File: config.mk
export PLATFORM = asap7
export DESIGN_NAME = shadow_stack_ctrl
export DESIGN_NICKNAME = d
export VERILOG_FILES = /design/src/rtl/shadow_stack_ctrl.sv
export SDC_FILE = /design/constraint.sdc
export NUM_CORES = 1
export LEC_CHECK = 0
export BUFFER_PORTS_ARGS = -buffer_cell BUFx4_ASAP7_75t_R
export CAP_MARGIN = 10
export CORE_UTILIZATION = 40
export CORNER = TC
export CTS_CLUSTER_SIZE = 8
export DETAILED_ROUTE_END_ITERATION = 8
export GPL_TIMING_DRIVEN = 0
export SETUP_SLACK_MARGIN = 10.0
export SLEW_MARGIN = 20
export SYNTH_ARGS = -nofsm -noshare
export SYNTH_HDL_FRONTEND = slang
export SYNTH_SLANG_ARGS = --single-unit
File: constraint.sdc
# times in ps, capacitances in fF
create_clock -name clk_i -period 1130 [get_ports clk_i]
set_input_delay 169.5 -clock clk_i [delete_from_list [all_inputs] [get_ports clk_i]]
set_output_delay 169.5 -clock clk_i [all_outputs]
set_load 0.5 [all_outputs]
File: src/rtl/shadow_stack_ctrl.sv
// Shadow return-address stack: pushes call return addresses, pops them on
// returns and compares against the resolved return target. A mismatch parks
// the controller in a sticky CRASH state until software clears it.
module shadow_stack_ctrl #(
  parameter int DEPTH = 16,
  parameter int VLEN  = 32
) (
  input  logic                     clk_i,
  input  logic                     rst_i,
  input  logic                     call_valid_i,
  input  logic [VLEN-1:0]          call_addr_i,
  input  logic                     ret_valid_i,
  input  logic [VLEN-1:0]          ret_target_i,
  output logic                     ready_o,
  output logic                     chk_valid_o,
  output logic                     chk_mismatch_o,
  output logic                     crash_o,
  input  logic                     clear_i,
  output logic [$clog2(DEPTH):0]   depth_o,
  output logic [7:0]               ovf_cnt_o,
  output logic [7:0]               unf_cnt_o
);

  localparam int PW = $clog2(DEPTH);
  localparam int CW = PW + 1;

  typedef enum logic [1:0] {IDLE, CMP, CRASH} state_t;

  state_t          state, state_nxt;
  logic [VLEN-1:0] mem [DEPTH];
  logic [PW-1:0]   top_ptr;   // next free slot; wraps circularly
  logic [PW-1:0]   top_idx;   // slot holding the current top entry
  logic [CW-1:0]   depth_q;
  logic [VLEN-1:0] exp_q;
  logic [VLEN-1:0] tgt_q;
  logic [7:0]      ovf_q;
  logic [7:0]      unf_q;

  logic call_acc, ret_acc, pop_ok, full, mismatch;

  assign call_acc = call_valid_i && (state == IDLE);
  assign ret_acc  = ret_valid_i  && (state == IDLE);
  assign pop_ok   = ret_acc && (depth_q != '0);
  assign full     = (depth_q == CW'(DEPTH));
  assign top_idx  = top_ptr - PW'(1);
  // Target bit 0 is cleared when latched, so the compare ignores it.
  assign mismatch = (tgt_q != exp_q);

  // State register
  always_ff @(posedge clk_i) begin
    if (rst_i) state <= IDLE;
    else       state <= state_nxt;
  end

  // Next-state logic
  always_comb begin
    state_nxt = state;
    case (state)
      IDLE:    if (pop_ok) state_nxt = CMP;
      CMP:     state_nxt = mismatch ? CRASH : IDLE;
      CRASH:   if (clear_i) state_nxt = IDLE;
      default: state_nxt = IDLE;
    endcase
  end

  // Outputs decoded from state
  always_comb begin
    ready_o        = 1'b0;
    chk_valid_o    = 1'b0;
    chk_mismatch_o = 1'b0;
    crash_o        = 1'b0;
    case (state)
      IDLE:    ready_o = 1'b1;
      CMP: begin
        chk_valid_o    = 1'b1;
        chk_mismatch_o = mismatch;
      end
      CRASH:   crash_o = 1'b1;
      default: ;
    endcase
  end

  // Stack pointer, occupancy and saturating event counters
  always_ff @(posedge clk_i) begin
    if (rst_i) begin
      top_ptr <= '0;
      depth_q <= '0;
      ovf_q   <= '0;
      unf_q   <= '0;
    end else if ((state == CRASH) && clear_i) begin
      top_ptr <= '0;
      depth_q <= '0;
    end else begin
      if (ret_acc && (depth_q == '0) && (unf_q != 8'hFF))
        unf_q <= unf_q + 8'd1;
      // Call+pop in one cycle replaces the top in place: pointer and depth hold.
      case ({call_acc, pop_ok})
        2'b10: begin
          top_ptr <= top_ptr + PW'(1);
          if (full) begin
            if (ovf_q != 8'hFF) ovf_q <= ovf_q + 8'd1;
          end else begin
            depth_q <= depth_q + CW'(1);
          end
        end
        2'b01: begin
          top_ptr <= top_idx;
          depth_q <= depth_q - CW'(1);
        end
        default: ;
      endcase
    end
  end

  // Pop capture: expected address and resolved target for the CMP cycle
  always_ff @(posedge clk_i) begin
    if (pop_ok) begin
      exp_q <= mem[top_idx];
      tgt_q <= ret_target_i & ~VLEN'(1);
    end
  end

  // Entry storage; a call alongside a pop overwrites the popped slot
  always_ff @(posedge clk_i) begin
    if (!rst_i && call_acc) begin
      if (pop_ok) mem[top_idx] <= call_addr_i;
      else        mem[top_ptr] <= call_addr_i;
    end
  end

  assign depth_o   = depth_q;
  assign ovf_cnt_o = ovf_q;
  assign unf_cnt_o = unf_q;

endmodule

File: asap7_excerpts/config.mk
# Some lines of asap7/config.mk
# The design's config.mk overrides what is set with ?=.
export DONT_USE_CELLS          = *x1p*_ASAP7* *xp*_ASAP7*
export DONT_USE_CELLS          += SDF* ICG*
export PLACE_DENSITY ?= 0.60
export MIN_ROUTING_LAYER       ?= M2
export MIN_CLK_ROUTING_LAYER   ?= M4
export MAX_ROUTING_LAYER       ?= M7
File: asap7_excerpts/tech.lef
# Some lines of asap7/lef/asap7_tech_1x_201209.lef
LAYER M2
  TYPE ROUTING ;
  DIRECTION HORIZONTAL ;
  WIDTH 0.018 ;
  PITCH 0.045 0.036 ;
END M2
LAYER M3
  TYPE ROUTING ;
  DIRECTION VERTICAL ;
  PITCH 0.036 ;
  WIDTH 0.018 ;
END M3
LAYER M4
  TYPE ROUTING ;
  DIRECTION HORIZONTAL ;
  PITCH 0.048 ;
  WIDTH 0.024 ;
END M4
LAYER M5
  TYPE ROUTING ;
  DIRECTION VERTICAL ;
  PITCH 0.048 ;
  WIDTH 0.024 ;
END M5
LAYER M6
  TYPE ROUTING ;
  DIRECTION HORIZONTAL ;
  PITCH 0.064 ;
  WIDTH 0.032 ;
END M6
LAYER M7
  TYPE ROUTING ;
  DIRECTION VERTICAL ;
  PITCH 0.064 ;
  WIDTH 0.032 ;
  TYPE ROUTING ;
  DIRECTION VERTICAL ;
END M7
# Some lines of asap7/lef/asap7sc7p5t_28_R_1x_220121a.lef
SITE asap7sc7p5t
  CLASS CORE ;
  SIZE 0.054 BY 0.270 ;
END asap7sc7p5t
File: asap7_excerpts/setRC.tcl
# Some lines of asap7/setRC.tcl
# kohm/um and fF/um, for estimates until the routed wires are extracted.
set_layer_rc -layer M2 -resistance 4.62311E-02 -capacitance 1.84542E-01
set_layer_rc -layer M3 -resistance 3.63251E-02 -capacitance 1.53955E-01
set_layer_rc -layer M4 -resistance 2.03083E-02 -capacitance 1.89434E-01
set_layer_rc -layer M5 -resistance 1.93005E-02 -capacitance 1.71593E-01
set_layer_rc -layer M6 -resistance 1.18619E-02 -capacitance 1.76146E-01
set_layer_rc -layer M7 -resistance 1.25311E-02 -capacitance 1.47030E-01
set_wire_rc -signal -resistance 3.23151E-02 -capacitance 1.73323E-01
set_wire_rc -clock -resistance 5.13971E-02 -capacitance 1.44549E-01
File: asap7_excerpts/cells.lib
/* An excerpt, not the whole library; the values are those that the flow read. It holds, for a
   selection of cell families, the type with the most instances after synthesis (run 1). Some cells
   of the worst setup path after synthesis (run 1) are included. Some of that path's arcs have their
   delay table, with only the index points near the path's slews and loads. Of an arc's conditions,
   only those that set its delay on the path are kept. All files have the units and conditions of
   the first. Other cells, attributes and tables are omitted. */
/* asap7/lib/NLDM/asap7sc7p5t_AO_RVT_TT_nldm_211120.lib.gz */
library (asap7sc7p5t_AO_RVT_TT_nldm_211120) {
  delay_model : table_lookup;
  capacitive_load_unit (1,ff);
  leakage_power_unit : "1pW";
  time_unit : "1ps";
  voltage_unit : "1V";
  nom_temperature : 25;
  nom_voltage : 0.7;
  operating_conditions (PVT_0P7V_25C) {
    process : 1;
    temperature : 25;
    voltage : 0.7;
  }
  lu_table_template (delay_template_7x7_x1) {
    variable_1 : input_net_transition;
    variable_2 : total_output_net_capacitance;
  }
  cell (AO21x1_ASAP7_75t_R) {
    area : 0.08748;
    leakage_power () {
      value : 121.333;
    }
    pin (Y) {
      direction : output;
      function : "(A1 * A2) + (B)";
      max_capacitance : 46.08;
      timing () {
        related_pin : "A2";
        timing_sense : positive_unate;
        timing_type : combinational;
        cell_fall (delay_template_7x7_x1) {
          index_1 ("10, 20, 40");
          index_2 ("0.72, 1.44, 2.88");
          values ( \
            "20.3209, 23.341, 28.467", \
            "23.3386, 26.3504, 31.5679", \
            "28.2761, 31.4172, 36.8163" \
          );
        }
      }
    }
    pin (A1) {
      direction : input;
      capacitance : 0.556025;
    }
    pin (A2) {
      direction : input;
      capacitance : 0.57002;
    }
    pin (B) {
      direction : input;
      capacitance : 0.570737;
    }
  }
}
/* asap7/lib/NLDM/asap7sc7p5t_INVBUF_RVT_TT_nldm_220122.lib.gz */
library (asap7sc7p5t_INVBUF_RVT_TT_nldm_211120) {
  cell (BUFx2_ASAP7_75t_R) {
    area : 0.0729;
    leakage_power () {
      value : 136.426;
    }
    pin (Y) {
      direction : output;
      function : "A";
      max_capacitance : 92.16;
    }
    pin (A) {
      direction : input;
      capacitance : 0.534279;
    }
  }
}
/* asap7/lib/NLDM/asap7sc7p5t_OA_RVT_TT_nldm_211120.lib.gz */
library (asap7sc7p5t_OA_RVT_TT_nldm_211120) {
  cell (OA21x2_ASAP7_75t_R) {
    area : 0.10206;
    leakage_power () {
      value : 177.822;
    }
    pin (Y) {
      direction : output;
      function : "(A1 * B) + (A2 * B)";
      max_capacitance : 92.16;
    }
    pin (A1) {
      direction : input;
      capacitance : 0.554684;
    }
    pin (A2) {
      direction : input;
      capacitance : 0.584891;
    }
    pin (B) {
      direction : input;
      capacitance : 0.572654;
    }
  }
}
/* asap7/lib/NLDM/asap7sc7p5t_SEQ_RVT_TT_nldm_220123.lib */
library (asap7sc7p5t_SEQ_RVT_TT_nldm_220123) {
  cell (DFFHQNx1_ASAP7_75t_R) {
    area : 0.2916;
    leakage_power () {
      value : 229.737;
    }
    pin (QN) {
      direction : output;
      function : "IQN";
      max_capacitance : 46.08;
    }
    pin (CLK) {
      direction : input;
      capacitance : 0.474736;
    }
    pin (D) {
      direction : input;
      capacitance : 0.558822;
    }
    ff (IQN,IQNN) {
      clocked_on : "CLK";
      next_state : "!D";
    }
  }
}
/* asap7/lib/NLDM/asap7sc7p5t_SIMPLE_RVT_TT_nldm_211120.lib.gz */
library (asap7sc7p5t_SIMPLE_RVT_TT_nldm_211120) {
  lu_table_template (delay_template_7x7_x1) {
    variable_1 : input_net_transition;
    variable_2 : total_output_net_capacitance;
  }
  cell (AND2x2_ASAP7_75t_R) {
    area : 0.08748;
    pin (Y) {
      direction : output;
      function : "(A * B)";
      max_capacitance : 92.16;
      timing () {
        related_pin : "B";
        timing_sense : positive_unate;
        timing_type : combinational;
        cell_rise (delay_template_7x7_x1) {
          index_1 ("5, 10");
          index_2 ("1.44, 2.88");
          values ( \
            "19.3874, 22.9997", \
            "21.042, 24.6474" \
          );
        }
      }
    }
    pin (A) {
      direction : input;
      capacitance : 0.483326;
    }
    pin (B) {
      direction : input;
      capacitance : 0.526322;
    }
  }
  cell (FAx1_ASAP7_75t_R) {
    area : 0.20412;
    pin (CON) {
      direction : output;
      function : "(!A * !B) + (!A * !CI) + (!B * !CI)";
      max_capacitance : 46.08;
      timing () {
        related_pin : "CI";
        timing_sense : negative_unate;
        timing_type : combinational;
        when : "(!A * B)";
        cell_rise (delay_template_7x7_x1) {
          index_1 ("40, 80");
          index_2 ("0.72, 1.44");
          values ( \
            "29.4827, 35.5839", \
            "38.4409, 46.6601" \
          );
        }
      }
    }
    pin (SN) {
      direction : output;
      function : "(A * B * !CI) + (A * !B * CI) + (!A * B * CI) + (!A * !B * !CI)";
      max_capacitance : 46.08;
    }
    pin (A) {
      direction : input;
      capacitance : 1.82696;
    }
    pin (B) {
      direction : input;
      capacitance : 1.99671;
    }
    pin (CI) {
      direction : input;
      capacitance : 1.49446;
    }
  }
  cell (NAND2x1_ASAP7_75t_R) {
    area : 0.08748;
    leakage_power () {
      value : 91.2355;
    }
    pin (Y) {
      direction : output;
      function : "(!A) + (!B)";
      max_capacitance : 46.08;
    }
    pin (A) {
      direction : input;
      capacitance : 0.990183;
    }
    pin (B) {
      direction : input;
      capacitance : 0.990331;
    }
  }
  cell (NAND3x2_ASAP7_75t_R) {
    area : 0.2916;
    pin (Y) {
      direction : output;
      function : "(!A) + (!B) + (!C)";
      max_capacitance : 92.16;
      timing () {
        related_pin : "C";
        timing_sense : negative_unate;
        timing_type : combinational;
        cell_rise (delay_template_7x7_x1) {
          index_1 ("5, 10, 20");
          index_2 ("5.76, 11.52");
          values ( \
            "23.5632, 35.2645", \
            "25.4416, 37.1671", \
            "28.9642, 40.6986" \
          );
        }
      }
    }
    pin (A) {
      direction : input;
      capacitance : 2.64384;
    }
    pin (B) {
      direction : input;
      capacitance : 2.58437;
    }
    pin (C) {
      direction : input;
      capacitance : 2.38467;
    }
  }
  cell (OR5x1_ASAP7_75t_R) {
    area : 0.11664;
    pin (Y) {
      direction : output;
      function : "(A) + (B) + (C) + (D) + (E)";
      max_capacitance : 46.08;
      timing () {
        related_pin : "D";
        timing_sense : positive_unate;
        timing_type : combinational;
        cell_fall (delay_template_7x7_x1) {
          index_1 ("10, 20, 40");
          index_2 ("0.72, 1.44, 2.88");
          values ( \
            "45.8259, 50.3696, 57.6235", \
            "47.8468, 52.3726, 59.6515", \
            "51.3961, 55.9351, 63.1926" \
          );
        }
      }
    }
    pin (A) {
      direction : input;
      capacitance : 0.516661;
    }
    pin (B) {
      direction : input;
      capacitance : 0.469667;
    }
    pin (C) {
      direction : input;
      capacitance : 0.468006;
    }
    pin (D) {
      direction : input;
      capacitance : 0.468636;
    }
    pin (E) {
      direction : input;
      capacitance : 0.505944;
    }
  }
  cell (XNOR2x2_ASAP7_75t_R) {
    area : 0.16038;
    pin (Y) {
      direction : output;
      function : "(A * B) + (!A * !B)";
      max_capacitance : 92.16;
      timing () {
        related_pin : "B";
        timing_sense : negative_unate;
        timing_type : combinational;
        when : "!A";
        cell_rise (delay_template_7x7_x1) {
          index_1 ("10, 20");
          index_2 ("1.44, 2.88, 5.76");
          values ( \
            "29.7374, 33.0178, 39.0257", \
            "32.7222, 36.0274, 42.0367" \
          );
        }
      }
    }
    pin (A) {
      direction : input;
      capacitance : 0.972655;
    }
    pin (B) {
      direction : input;
      capacitance : 0.940348;
    }
  }
}
## Yosys cells after proc, flatten, opt, wreduce, memory -nomap -nowiden

Memory sizes are Yosys's and may differ from the RTL's. A register that Yosys moved wholly into a read port is not among the register bits.
Cells that the tools add are included.

| storage, ports and cells | value |
|---|---|
| flip-flop bits (word level) | 58 |
| RAM bits | 512 |
| input port bits | 69 |
| output and inout bits | 25 |
| word-level logic and storage cells | 63 |
| memories | 1 |

| cells by class | value |
|---|---|
| add/sub/neg operators | 6 |
| eq/ne operators | 11 |
| multiplexer cells | 20 |
| bitwise gates (word level) | 1 |
| reductions and logical operators | 18 |

Memory list:

| name | words | width | rd ports | clocked after Yosys merged registers in | write ports | line | text |
|---|---|---|---|---|---|---|---|
| mem | 16 | 32 | 1 | 1 | 1 | 30 | `logic [VLEN-1:0] mem [DEPTH];` |

Operator list:

| kind | number |
|---|---|
| 32-bit 2-to-1 mux | 1 |
| 32-bit inequality test | 1 |
| 32-bit OR reduction | 1 |
| 8-bit by 1-bit adder with 8-bit output (second input constant) | 2 |
| 8-bit inequality test (second input constant) | 2 |
| 1-bit 2-to-1 mux | 11 |
| 5-bit case mux with 2 select lines | 1 |
| 4-bit case mux with 2 select lines | 1 |
| 1-bit logical AND | 7 |
| 2-bit 2-to-1 mux | 3 |
| 2-bit inequality test (second input constant) | 3 |
| 2-bit case mux with 3 select lines | 1 |
| 2-bit AND reduction | 3 |
| 5-bit by 1-bit adder with 5-bit output (second input constant) | 1 |
| 5-bit == test (second input constant) | 1 |
| 5-bit zero test | 1 |
| 5-bit 2-to-1 mux | 1 |
| 5-bit nonzero test | 1 |
| 5-bit by 1-bit subtractor with 5-bit output (second input constant) | 1 |
| 4-bit by 1-bit adder with 4-bit output (second input constant) | 1 |
| 2-bit by 1-bit == test with 1-bit output (second input constant) | 2 |
| 2-bit == test (second input constant) | 2 |
| 4-bit 2-to-1 mux | 1 |
| 4-bit AND reduction | 1 |
| other kinds (6) | 6 |

## Depth between registers and ports, before layout

Gate-level depths: netlist (run 1).

| depth | value |
|---|---|
| word-level depth | 8 |
| depth in mapped cells | 10 |
| gate-level depth less buffers | 8 |

## Least setup slack after synthesis (run 1)

Ideal clock, no wire load.

| timing | value |
|---|---|
| path type | input-to-reg |
| start | input ret_valid_i |
| end | register depth_q[4] (netlist: depth_o[4]) |
| setup time | 18.2 ps |
| data arrival time | 430.8 ps |
| required time | 1111.8 ps |
| path slack | 681.0 ps |
| stages on the path | 8 |
| path buffers | 0 |
| path through | NAND3x2 > NOR3x1 > FAx1 > INVx1 > OR5x1 > AO21x1 > XNOR2x2 > AND2x2 |

| on the way | value |
|---|---|
| cells in the longest elaborated chain, start to end | 5 |
| elaborated cells on any way between the ends | 8 |
| classes of those cells | 3 x eq/ne; 1 x mux; 4 x reduce/logical |

RTL lines:

| element | line | text |
|---|---|---|
| start, declared | 12 | `input logic ret_valid_i,` |
| 1-bit logical AND * | 42 | `assign ret_acc = ret_valid_i && (state == IDLE);` |
| 1-bit logical AND * | 43 | `assign pop_ok = ret_acc && (depth_q != '0);` |
| 2-bit == test or 2-bit by 1-bit == test with 1-bit output (tied branches) | 97 | `case ({call_acc, pop_ok})` |
| 2-bit inequality test (no line) or 2-bit nonzero test (tied branches) | -- |  |
| 2-bit AND reduction (no line) | -- |  |
| end signal, assigned | 103 | `depth_q <= depth_q + CW'(1);` |
| end signal, assigned | 108 | `depth_q <= depth_q - CW'(1);` |
| end, declared | 33 | `logic [CW-1:0] depth_q;` |

Mark *: on every way between the ends. The rest lies on a longest branch, timed or not.
A chain may end at the register's enable or synchronous reset.

## Worst setup path after layout (run 1)

| timing | value |
|---|---|
| start | register exp_q[14], read port of mem |
| end | output chk_mismatch_o |

| on the way | value |
|---|---|
| cells in the longest elaborated chain, start to end | 2 |

RTL lines:

| element | line | text |
|---|---|---|
| start, declared | 34 | `logic [VLEN-1:0] exp_q;` |
| 32-bit inequality test | 47 | `assign mismatch = (tgt_q != exp_q);` |
| 1-bit 2-to-1 mux | 72 | `case (state)` |
| end, declared | 16 | `output logic chk_mismatch_o,` |

Every way passes these cells.

## The excerpt's cells in the synthesized netlist (run 1)

Cells by type:

| cell type | number | total area (µm²) |
|---|---|---|
| DFFHQNx1 | 602 | 175.543 |
| OA21x2 | 435 | 44.396 |
| AO21x1 | 334 | 29.218 |
| NAND2x1 | 326 | 28.518 |
| BUFx2 | 211 | 15.382 |
| AND2x2 | 192 | 16.796 |
| XNOR2x2 | 16 | 2.566 |
| OR5x1 | 6 | 0.700 |
| FAx1 | 2 | 0.408 |
| NAND3x2 | 1 | 0.292 |
| types not in the excerpt (29) | 871 | 88.428 |
| all cells | 2996 | 402.248 |

## Cell delays on the worst setup path before layout (run 1)

Ideal clock, no wire load.

| start of the path | value |
|---|---|
| path type | input-to-reg |
| arrival at the input port | 169.5 ps |

Arcs:

| cell type | pins | transitions | slew at the input (ps) | load capacitance (fF) | cell delay (ps) |
|---|---|---|---|---|---|
| NAND3x2 | C -> Y | fall -> rise | 0.0 | 7.22 | 24.6 |
| NOR3x1 | C -> Y | rise -> fall | 47.4 | 8.47 | 52.6 |
| FAx1 | CI -> CON | fall -> rise | 71.1 | 1.16 | 41.2 |
| INVx1 | A -> Y | rise -> fall | 55.0 | 2.47 | 25.6 |
| OR5x1 | D -> Y | fall -> fall | 28.8 | 0.57 | 48.5 |
| AO21x1 | A2 -> Y | fall -> fall | 15.0 | 0.84 | 22.3 |
| XNOR2x2 | B -> Y | fall -> rise | 11.6 | 0.53 | 28.1 |
| AND2x2 | B -> Y | rise -> rise | 8.8 | 0.56 | 18.4 |

| at the end point | value |
|---|---|
| data arrival time | 430.8 ps |
| required time | 1111.8 ps |
| path slack | 681.0 ps |

==> impl_results.rst, run 1 <==
.. list-table::
   :header-rows: 1

   * - Metric
     - Value
   * - I/O pin total
     - 94
   * - Synth Register Bits
     - 602
   * - First-pass GRT wire length
     - roughly 17000 um
   * - Height of the die
     - 33.7 um
   * - Fmax
     - 1780 MHz
   * - Static power due to leakage
     - between 400 and 500 nW
   * - Net count after synthesis
     - about 3000
   * - Total Die Area
     - 1140 sq um
   * - Worst hold path depth
     - 1
   * - # diodes
     - 0
   * - Fraction of synthesized cell area in xor and xnor cells
     - between 1.5 and 2%
   * - Initial DRC count
     - between 600 and 700
   * - Most frequent cells in the layout
     - 602 x DFFHQNx1, 435 x OA21x2, 334 x AO21x1
   * - Share of async-settable or async-resettable flops after synthesis
     - 0%
   * - Number of buffers added to fix hold violations after cts
     - 0
   * - Area growth from synthesis to layout
     - 11.6%
   * - Area share of and/or/nand/nor cells after synthesis
     - a little under a fifth
   * - Slew headroom
     - about 63%
   * - Count of maximum capacitance violations
     - 0
   * - PwrDens
     - just under 8000 nW/um^2
   * - Beginning of the critical path
     - exp_q[14]
   * - Run status
     - completed
   * - Overall die width
     - roughly 34 um
   * - Hold Worst Slack
     - around 54 ps
   * - RePlAce Congestion
     - between 0.6 and 0.7
   * - Remaining antenna violation count after routing
     - 0
   * - Maximum number of buffers from clock root to sink
     - 3
   * - Cell area after synthesis
     - 402 sq um
   * - Hold Violations, Final
     - 0
   * - Clock sink count
     - 602
   * - Count of nets after finishing
     - about 3200
   * - Worst Tran Pin Value
     - between 100 and 150 ps
   * - Initial Util
     - around two fifths
   * - Fraction of layout cells with a size suffix above 1
     - 40.1%
   * - Via-to-Cell Ratio
     - between 8 and 9
   * - Startpoint of the worst hold path
     - exp_q[20]
   * - Global route overflow
     - 0
   * - Post-CTS setup buffers
     - 0
   * - Worst-case clock skew
     - ~11 ps
   * - Global-route total usage across every layer
     - approximately 13%
   * - Share of the cycle needed by the critical path after routing
     - about half
   * - WP data required
     - ~960 ps
   * - Total half-perimeter wirelength after legalization and detailed placement
     - roughly 9400 um
   * - Pin count of the biggest net entering global routing
     - 13
   * - Type of the worst min-delay path
     - reg -> reg
   * - Filler Cell Count
     - about 4700
   * - CP Data Arrival Time
     - ~390 ps
   * - Count of vias placed by the detailed router
     - ~30000
   * - TNS Setup
     - 0 ps
   * - Sequential fraction of the synthesis area
     - between 40% and 50%
   * - Most frequently used flop master after synthesis
     - DFFHQNx1
   * - Aggregate routed wire length
     - roughly 12000 um
   * - Peak VDD IR
     - approximately 0.0032 V
   * - Count of yosys warnings during synthesis
     - 1
   * - Type of origin of the critical path
     - flip-flop
   * - Reg-to-reg startpoint
     - depth_o[3]
   * - Setup Crit Path Kind
     - reg -> out
   * - Average instance area after synthesis
     - around 0.13 sq um
   * - Mapped Cells
     - between 2000 and 3000
   * - Most common library cell in the layout ignoring fill and taps
     - DFFHQNx1
   * - Vias in the first global route
     - about 26000
   * - Fraction of the mapped netlist area in adder cells
     - less than 1%
   * - Routed len/inst
     - around 3.6 um
   * - Worst Path Max Fanout
     - 2
   * - Number of pins with negative max-slew slack in the final report
     - 0
   * - Clock latency at the later pin of the worst-skew pair
     - between 100 and 150 ps
   * - Total of endpoints with negative setup slack in the final report
     - 0
   * - Total of cells resized after clock tree synthesis
     - 0
   * - Remaining design rule violation count
     - 0
   * - Core area
     - 1000 sq um
   * - Number of detailed-routing iterations run before antenna repair
     - 6
   * - CTS tree
     - built
   * - IO Port Bufs
     - slightly above 90
   * - Clock transition at the registers of the reported paths
     - 10 ps
   * - Compound-gate portion of the synthesized area
     - between 20% and 30%
   * - CP endpoint kind
     - primary output
   * - Reg2Reg Depth
     - 8
   * - Total clock buffers created by CTS
     - 85
   * - Unrepaired setup endpoints after global routing
     - no
   * - Largest family of logic cells by synthesized area
     - compound AO/OA/AOI/OAI gates
   * - Core Rows
     - approximately 120
   * - H-tree levels
     - 3
   * - Final worst path period need
     - 562 ps
   * - Root cell of the clock tree
     - BUFx8
   * - Synth unique cells
     - 39
[critical path: stages (launching register included)]
cell      delay [ps]
DFFHQNx1          68
XOR2x2            38
OR4x1             37
OR4x1             41
OR5x1             45
OA21x2            30
BUFx4             26
[layer usage]
metal	global-route usage [%]	share of wire, %	wire length, um	vias up
M7	0	0	0	-
M2	29.1	36	4520	16600
M1	-	-	-	10600
M6	0	0.032	4	0
M3	25.9	48	5970	2255
M4	4.06	13	1590	291
M5	2.37	2.5	306	10
[kinds of logic after synthesis]
group           Yosys count
buf+inv                 473
simple gates            842
flops                   602
fa+ha+maj                 2
xor+xnor                 39
compound gates         1038
[sequential cells by signal, indices dropped and copies added, names as in the netlist]
name / count
depth_o: 5
exp_q: 32
mem: 512
ovf_cnt_o: 8
state: 2
tgt_q: 31
top_ptr: 4
unf_cnt_o: 8
[synthesized netlist by cell type (38+ instances only)]
cell / count / area, sq um
AND2x2: 192 / 16.8
AND3x1: 93 / 8.14
AO21x1: 334 / 29.2
AO221x1: 65 / 9.48
BUFx2: 211 / 15.4
BUFx3: 38 / 3.32
DFFHQNx1: 602 / 176
INVx1: 201 / 8.79
NAND2x1: 326 / 28.5
NOR2x1: 74 / 6.47
OA21x2: 435 / 44.4
OA222x2: 55 / 9.62
OA22x2: 55 / 8.02
OR3x1: 111 / 9.71
[stage by stage]
stage | instances | power [mW] | setup WS, ps | area [sq um] | util (%)
after floorplan | 2996 | 2.45 | 681 | 402 | -
after global placement | 3381 | 2.72 | 604 | 420 | 42.0
after detailed placement | 3381 | 2.73 | 602 | 420 | 42.0
after CTS | 3474 | 3.51 | 559 | 449 | 44.9
after global routing | 3474 | 3.61 | 557 | 449 | 44.9
final | 3474 | 3.53 | 568 | 449 | 44.9
[path summary, 6_finish.rpt]
check / end / slack, ps
worst min register to register: exp_q[20] / 54
worst max register to register: depth_o[4] / 706
worst max-delay path: chk_mismatch_o / 568
worst min-delay path: exp_q[20] / 54
[where the power goes]
part	switching [mW]	internal, mW	total, mW
Sequential	0.175	1.12	1.30
Clock	0.291	0.497	0.788
Combinational	0.700	0.749	1.45
Total	1.17	2.37	3.53
[area by class of cell]
| class | instances | area (sq um) | share of cell area [%] |
|---|---|---|---|
| tap | 293 | 8.54 | 1.90 |
| inverter | 201 | 8.79 | 1.96 |
| multi-input combinational | 1921 | 194 | 43.3 |
| buffer | 272 | 23.5 | 5.23 |
| clock inverter | 7 | 2.26 | 0.504 |
| sequential | 602 | 176 | 39.1 |
| clock buffer | 86 | 26.3 | 5.86 |
| timing repair buffer | 92 | 9.39 | 2.09 |
No activity file was read; power rests on OpenSTA's default activity.
==> inputs of run 2 (changes only) <==
- clock period: 1130 -> 500 ps (I/O delays scaled with it)
==> impl_results.rst, run 2 (synthesized netlist as in run 1, its figures left out) <==
.. list-table::
   :header-rows: 1

   * - Metric
     - Value
   * - Internal reg-to-reg setup slack
     - approximately 76 ps
   * - Slew headroom
     - 63.2%
   * - Top flop regs
     - mem: 512 flops, exp_q: 32 flops, tgt_q: 31 flops
   * - Library cell appearing most often on the critical path
     - OR4x1
   * - RePlAce Congestion
     - approximately 0.63
   * - Global route overflow
     - 0
   * - Global-route total usage across every layer
     - between 10% and 20%
   * - Total half-perimeter wirelength after legalization and detailed placement
     - 9430 um
   * - Reg-to-reg startpoint
     - depth_o[3]
   * - Static power due to leakage
     - ~450 nW
   * - Final worst path period need
     - about 470 ps
   * - Height of the die
     - between 30 and 40 um
   * - PwrDens
     - approximately 18000 nW/um^2
   * - Worst hold path depth
     - 2
   * - I/O pin total
     - 94
   * - Startpoint of the worst hold path
     - call_addr_i[6]
   * - IO Port Bufs
     - around 90
   * - Post-CTS setup buffers
     - 0
   * - Type of the worst min-delay path
     - in -> reg
   * - Initial Util
     - 40.2%
   * - Worst Path Max Fanout
     - 2
   * - Endpoint of the worst hold-timing path
     - mem[12][6]
   * - Flip-flop count of the largest register, all copies and words added
     - about 510
   * - Core utilization of the finished layout
     - a little under half
   * - Area growth from synthesis to layout
     - 12.1%
   * - Vias in the first global route
     - between 20000 and 30000
   * - Number of buffers added to fix hold violations after cts
     - 29
   * - Reg area
     - ~180 sq um
   * - Hold Violations, Final
     - 0
   * - TNS Setup
     - 0 ps
   * - Core area
     - around 1000 sq um
   * - CP endpoint kind
     - primary output
   * - Most common library cell in the layout ignoring fill and taps
     - DFFHQNx1
   * - Remaining design rule violation count
     - 0
   * - Setup Crit Path Kind
     - reg -> out
   * - Core Rows
     - approximately 120
   * - Overall die width
     - 33.7 um
   * - Number of pins with negative max-slew slack in the final report
     - 0
   * - First-pass GRT wire length
     - roughly 17000 um
   * - Worst-case clock skew
     - between 10 and 15 ps
   * - Peak VDD IR
     - 0.00715 V
   * - Number of detailed-routing iterations run before antenna repair
     - 4
   * - Filler Cell Count
     - 4710
   * - H-tree levels
     - 3
   * - Total area of multi-input combinational cells
     - 194 sq um
   * - Count of maximum capacitance violations
     - 0
   * - Hold Worst Slack
     - 8.86 ps
   * - Most frequent cells in the layout
     - 602 x DFFHQNx1, 435 x OA21x2, 334 x AO21x1
   * - CP Data Arrival Time
     - between 300 and 400 ps
   * - Reg2Reg Depth
     - 7
   * - Worst Tran Pin Value
     - 118 ps
   * - # diodes
     - 0
   * - Critical-path cell with the highest stage delay
     - DFFHQNx1
   * - WP data required
     - around 430 ps
   * - Count of vias placed by the detailed router
     - 29800
   * - Routed len/inst
     - approximately 3.5 um
   * - Total of cells resized after clock tree synthesis
     - 0
   * - Share of the cycle needed by the critical path after routing
     - 93.1%
   * - CTS tree
     - built
   * - Unrepaired setup endpoints after global routing
     - no
   * - Total clock buffers created by CTS
     - 85
   * - Remaining antenna violation count after routing
     - 0
   * - Clock latency at the later pin of the worst-skew pair
     - 106 ps
   * - Clock sink count
     - ~600
   * - Largest register by flop count
     - mem
   * - Maximum number of buffers from clock root to sink
     - 3
   * - Via-to-Cell Ratio
     - 8.51
   * - Initial DRC count
     - roughly 690
   * - Run status
     - completed
   * - Count of nets after finishing
     - approximately 3300
   * - Root cell of the clock tree
     - BUFx8
   * - Fraction of layout cells with a size suffix above 1
     - about two fifths
   * - Total Die Area
     - 1140 sq um
   * - Slowest Stage Delay on Critical Path
     - ~66 ps
   * - Clock transition at the registers of the reported paths
     - 10 ps
   * - Worst reg2reg path endpoint
     - mem[8][5]
   * - Pin count of the biggest net entering global routing
     - 13
   * - Total of endpoints with negative setup slack in the final report
     - 0
   * - Aggregate routed wire length
     - 12400 um
   * - CP Cell Sequence
     - XOR2x2 > OR4x1 > OR4x1 > OR5x1 > OA21x2 > BUFx4
   * - Pwr Total
     - 7.99 mW
   * - Type of origin of the critical path
     - flip-flop
   * - Fmax
     - approximately 2100 MHz
run 2: changes by cell type in the layout (fill, tap and decap cells not counted), sizes merged:
| cell | previous run | this run |
|---|---|---|
| BUF | 450 | 480 |
run 2: worst max-delay path: cells and delay by family (launching register included):
kind / cells / cell delay (ps)
buffers and inverters: 1 / 26
AND/OR/NAND/NOR: 3 / 124
AO/OA/AOI/OAI: 1 / 30
XOR/XNOR: 1 / 37
flip-flops: 1 / 66
run 2: per-stage QoR:
stage,std cells,instance area [sq um],worst slack (ps)
floorplan,2996,402,124
global placement,3381,420,68.8
detailed placement,3381,420,66.0
CTS,3503,451,24.0
global route,3504,451,21.4
finish,3504,451,34.7
run 2: area by class of cell:
type,count,share of cell area (%)
sequential,602,38.9
tap,293,1.89
inverter,201,1.95
multi-input combinational,1921,43.1
clock inverter,7,0.501
timing repair buffer,122,2.57
clock buffer,86,5.83
buffer,272,5.20
run 2: worst max-delay path by stage:
stage / cells after the start / from / slack [ps] / to
after global routing: 6 / exp_q[14] / 21 / chk_mismatch_o
final: 6 / exp_q[14] / 35 / chk_mismatch_o
after CTS: 6 / exp_q[14] / 24 / chk_mismatch_o
after global placement: 9 / rst_i / 69 / mem[8][9]
after detailed placement: 9 / rst_i / 66 / mem[8][6]
after floorplan: 8 / depth_o[3] / 124 / depth_o[4]
run 2: metal layers:
metal  share of wire [%]  vias up  track usage [%]  wire length, um
M7                     0        -                0                0
M6                  0.11        0                0               14
M4                    13      260             4.04             1570
M2                    37    16700             29.1             4540
M5                   2.3        8             2.37              290
M1                     -    10600                -                -
M3                    48     2215             26.0             6000
run 2: where the power goes:
group	internal, mW	switching (mW)
clock network	1.12	0.658
logic	1.70	1.58
registers	2.53	0.396
==> inputs of run 3 (changes only) <==
- CORE_ASPECT_RATIO: default -> 1.1
==> impl_results.rst, run 3 (synthesized netlist as in run 1, its figures left out) <==
.. list-table::
   :header-rows: 1

   * - Metric
     - Value
   * - Run status
     - completed
   * - Int Power
     - about 5.3 mW
   * - Number of pins with negative max-slew slack in the final report
     - 0
   * - TNS Setup
     - 0 ps
   * - Total half-perimeter wirelength after legalization and detailed placement
     - 9490 um
   * - Share of power burned in registers
     - a little under two fifths
   * - Share of the cycle needed by the critical path after routing
     - between 90% and 100%
   * - Initial Util
     - 40.5%
   * - Peak VDD IR
     - between 0.004 and 0.005 V
   * - Final worst path period need
     - 463 ps
   * - I/O pin total
     - 94
   * - Total of endpoints with negative setup slack in the final report
     - 0
   * - Remaining design rule violation count
     - 0
   * - Count of vias placed by the detailed router
     - around 30000
   * - Worst reg2reg path endpoint
     - depth_o[4]
   * - Most common library cell in the layout ignoring fill and taps
     - DFFHQNx1
   * - Global route overflow
     - 0
   * - Worst Tran Pin Value
     - 122 ps
   * - Overall die width
     - roughly 32 um
   * - First-pass GRT wire length
     - between 15000 and 20000 um
   * - CTS tree
     - built
   * - Vias in the first global route
     - approximately 26000
   * - Internal reg-to-reg setup slack
     - between 70 and 80 ps
   * - Total Die Area
     - around 1100 sq um
   * - # diodes
     - 0
   * - Portion of total power attributed to the clock network
     - around 22%
   * - Largest register by flop count
     - mem
   * - Pin count of the biggest net entering global routing
     - 12
   * - Hold Worst Slack
     - around 7.5 ps
   * - Core Rows
     - between 100 and 150
   * - Core utilization of the finished layout
     - 45.2%
   * - Startpoint of the worst hold path
     - rst_i
   * - Aggregate routed wire length
     - 12300 um
   * - Maximum number of buffers from clock root to sink
     - 3
   * - Clock latency at the later pin of the worst-skew pair
     - 107 ps
   * - Most frequent cells in the layout
     - 602 x DFFHQNx1, 435 x OA21x2, 334 x AO21x1
   * - CP endpoint kind
     - primary output
   * - Flip-flop count of the largest register, all copies and words added
     - 512
   * - Height of the die
     - 35.3 um
   * - Worst-case setup margin in the final layout
     - 36.7 ps
   * - Root cell of the clock tree
     - BUFx8
   * - Top flop regs
     - mem: 512 flops, exp_q: 32 flops, tgt_q: 31 flops
   * - Endpoint of the worst hold-timing path
     - unf_cnt_o[7]
   * - Worst-case clock skew
     - between 10 and 15 ps
   * - Initial DRC count
     - ~670
   * - Reg2Reg Depth
     - 8
   * - Total clock buffers created by CTS
     - 85
   * - Fmax
     - around 2200 MHz
   * - Final instance count without filler cells
     - about 3500
   * - PwrDens
     - ~18000 nW/um^2
   * - Reg-to-reg startpoint
     - depth_o[3]
   * - Setup Crit Path Kind
     - reg -> out
   * - H-tree levels
     - 3
   * - Via-to-Cell Ratio
     - ~8.4
   * - Switch Pwr
     - 2.61 mW
   * - Switching Share
     - about a third
   * - Number of detailed-routing iterations run before antenna repair
     - 4
   * - Filler Cell Count
     - roughly 4700
   * - Clock transition at the registers of the reported paths
     - roughly 10 ps
   * - Fraction of layout cells with a size suffix above 1
     - about two fifths
   * - CP Data Arrival Time
     - 388 ps
   * - RePlAce Congestion
     - roughly 0.65
   * - Type of the worst min-delay path
     - in -> reg
   * - Type of origin of the critical path
     - flip-flop
   * - Routed len/inst
     - about 3.5 um
   * - Total instance count after detailed placement
     - between 3000 and 4000
   * - Static power due to leakage
     - 449 nW
   * - Count of maximum capacitance violations
     - 0
   * - Clock sink count
     - 602
   * - Count of nets after finishing
     - 3272
   * - Remaining antenna violation count after routing
     - 0
   * - Hold Violations, Final
     - 0
   * - Global-route total usage across every layer
     - about 13%
   * - Placement Setup Slack
     - 71.2 ps
   * - Core area
     - a little under 1000 sq um
   * - WP data required
     - approximately 430 ps
   * - IO Port Bufs
     - 92
   * - Worst Path Max Fanout
     - 2
   * - Unrepaired setup endpoints after global routing
     - no
   * - Slew headroom
     - approximately three fifths
   * - Post-CTS setup buffers
     - 0
   * - Comb pwr share
     - between 40% and 50%
   * - Area growth from synthesis to layout
     - 11.8%
   * - Worst hold path depth
     - 3
run 3: changes by cell type in the layout (fill, tap and decap cells not counted), sizes merged:
cell     delta
CKINVDC     -4
INV         +3
BUF         -4
run 3: repair_timing:
item	4_1_cts	5_1_grt
hold endpoints to repair	26	0
endpoints found under the setup margin	0	0
hold buffers	26	0
gates resized for setup	0	0
run 3: metal layers:
metal,wire [um],up-vias,GRT usage (%)
M1,-,10600,-
M3,6150,2124,27.2
M4,1420,267,3.89
M6,0,0,0
M7,0,-,0
M5,317,3,2.40
M2,4370,16500,27.7
run 3: cell type report:
type	count	area [sq um]	share of cell area (%)
inverters	201	8.79	1.95
clock inverters	6	1.06	0.237
multi-input cells	1921	194	43.2
repair buffers	118	11.3	2.51
flip-flops and latches	602	176	39.0
well taps	306	8.92	1.98
plain buffers	272	23.5	5.22
clock buffers	86	26.3	5.84
run 3: critical path: stages, from the launching register on:
cell	delay [ps]
DFFHQNx1	68
XOR2x2	38
OR4x1	37
OR4x1	42
OR5x1	44
OA21x2	28
BUFx4	25
run 3: worst max path at each step:
| stage | startpoint | endpoint | slack [ps] | cells past startpoint |
|---|---|---|---|---|
| 6_report | exp_q[14] | chk_mismatch_o | 37 | 6 |
| 5_1_grt | exp_q[14] | chk_mismatch_o | 27 | 6 |
| 4_1_cts | exp_q[14] | chk_mismatch_o | 28 | 6 |
| 3_5_place_dp | rst_i | mem[8][14] | 71 | 9 |
| 3_3_place_gp | rst_i | mem[8][19] | 75 | 9 |
| 2_1_floorplan | depth_o[3] | depth_o[4] | 124 | 8 |
run 3: per-stage QoR:
stage	power [mW]	instance area [sq um]
global route	8.14	450
global placement	6.15	421
CTS	7.92	450
floorplan	5.53	402
detailed placement	6.17	421
finish	7.96	450
run 3: power groups by stage:
| stage | Combinational [mW] | Clock, mW | Sequential [mW] |
|---|---|---|---|
| 6_report | 3.28 | 1.75 | 2.93 |
| 5_1_grt | 3.37 | 1.81 | 2.96 |
| 3_3_place_gp | 3.19 | 0 | 2.95 |
| 3_5_place_dp | 3.22 | 0 | 2.95 |
| 4_1_cts | 3.23 | 1.75 | 2.93 |
| 2_1_floorplan | 2.64 | 0 | 2.89 |
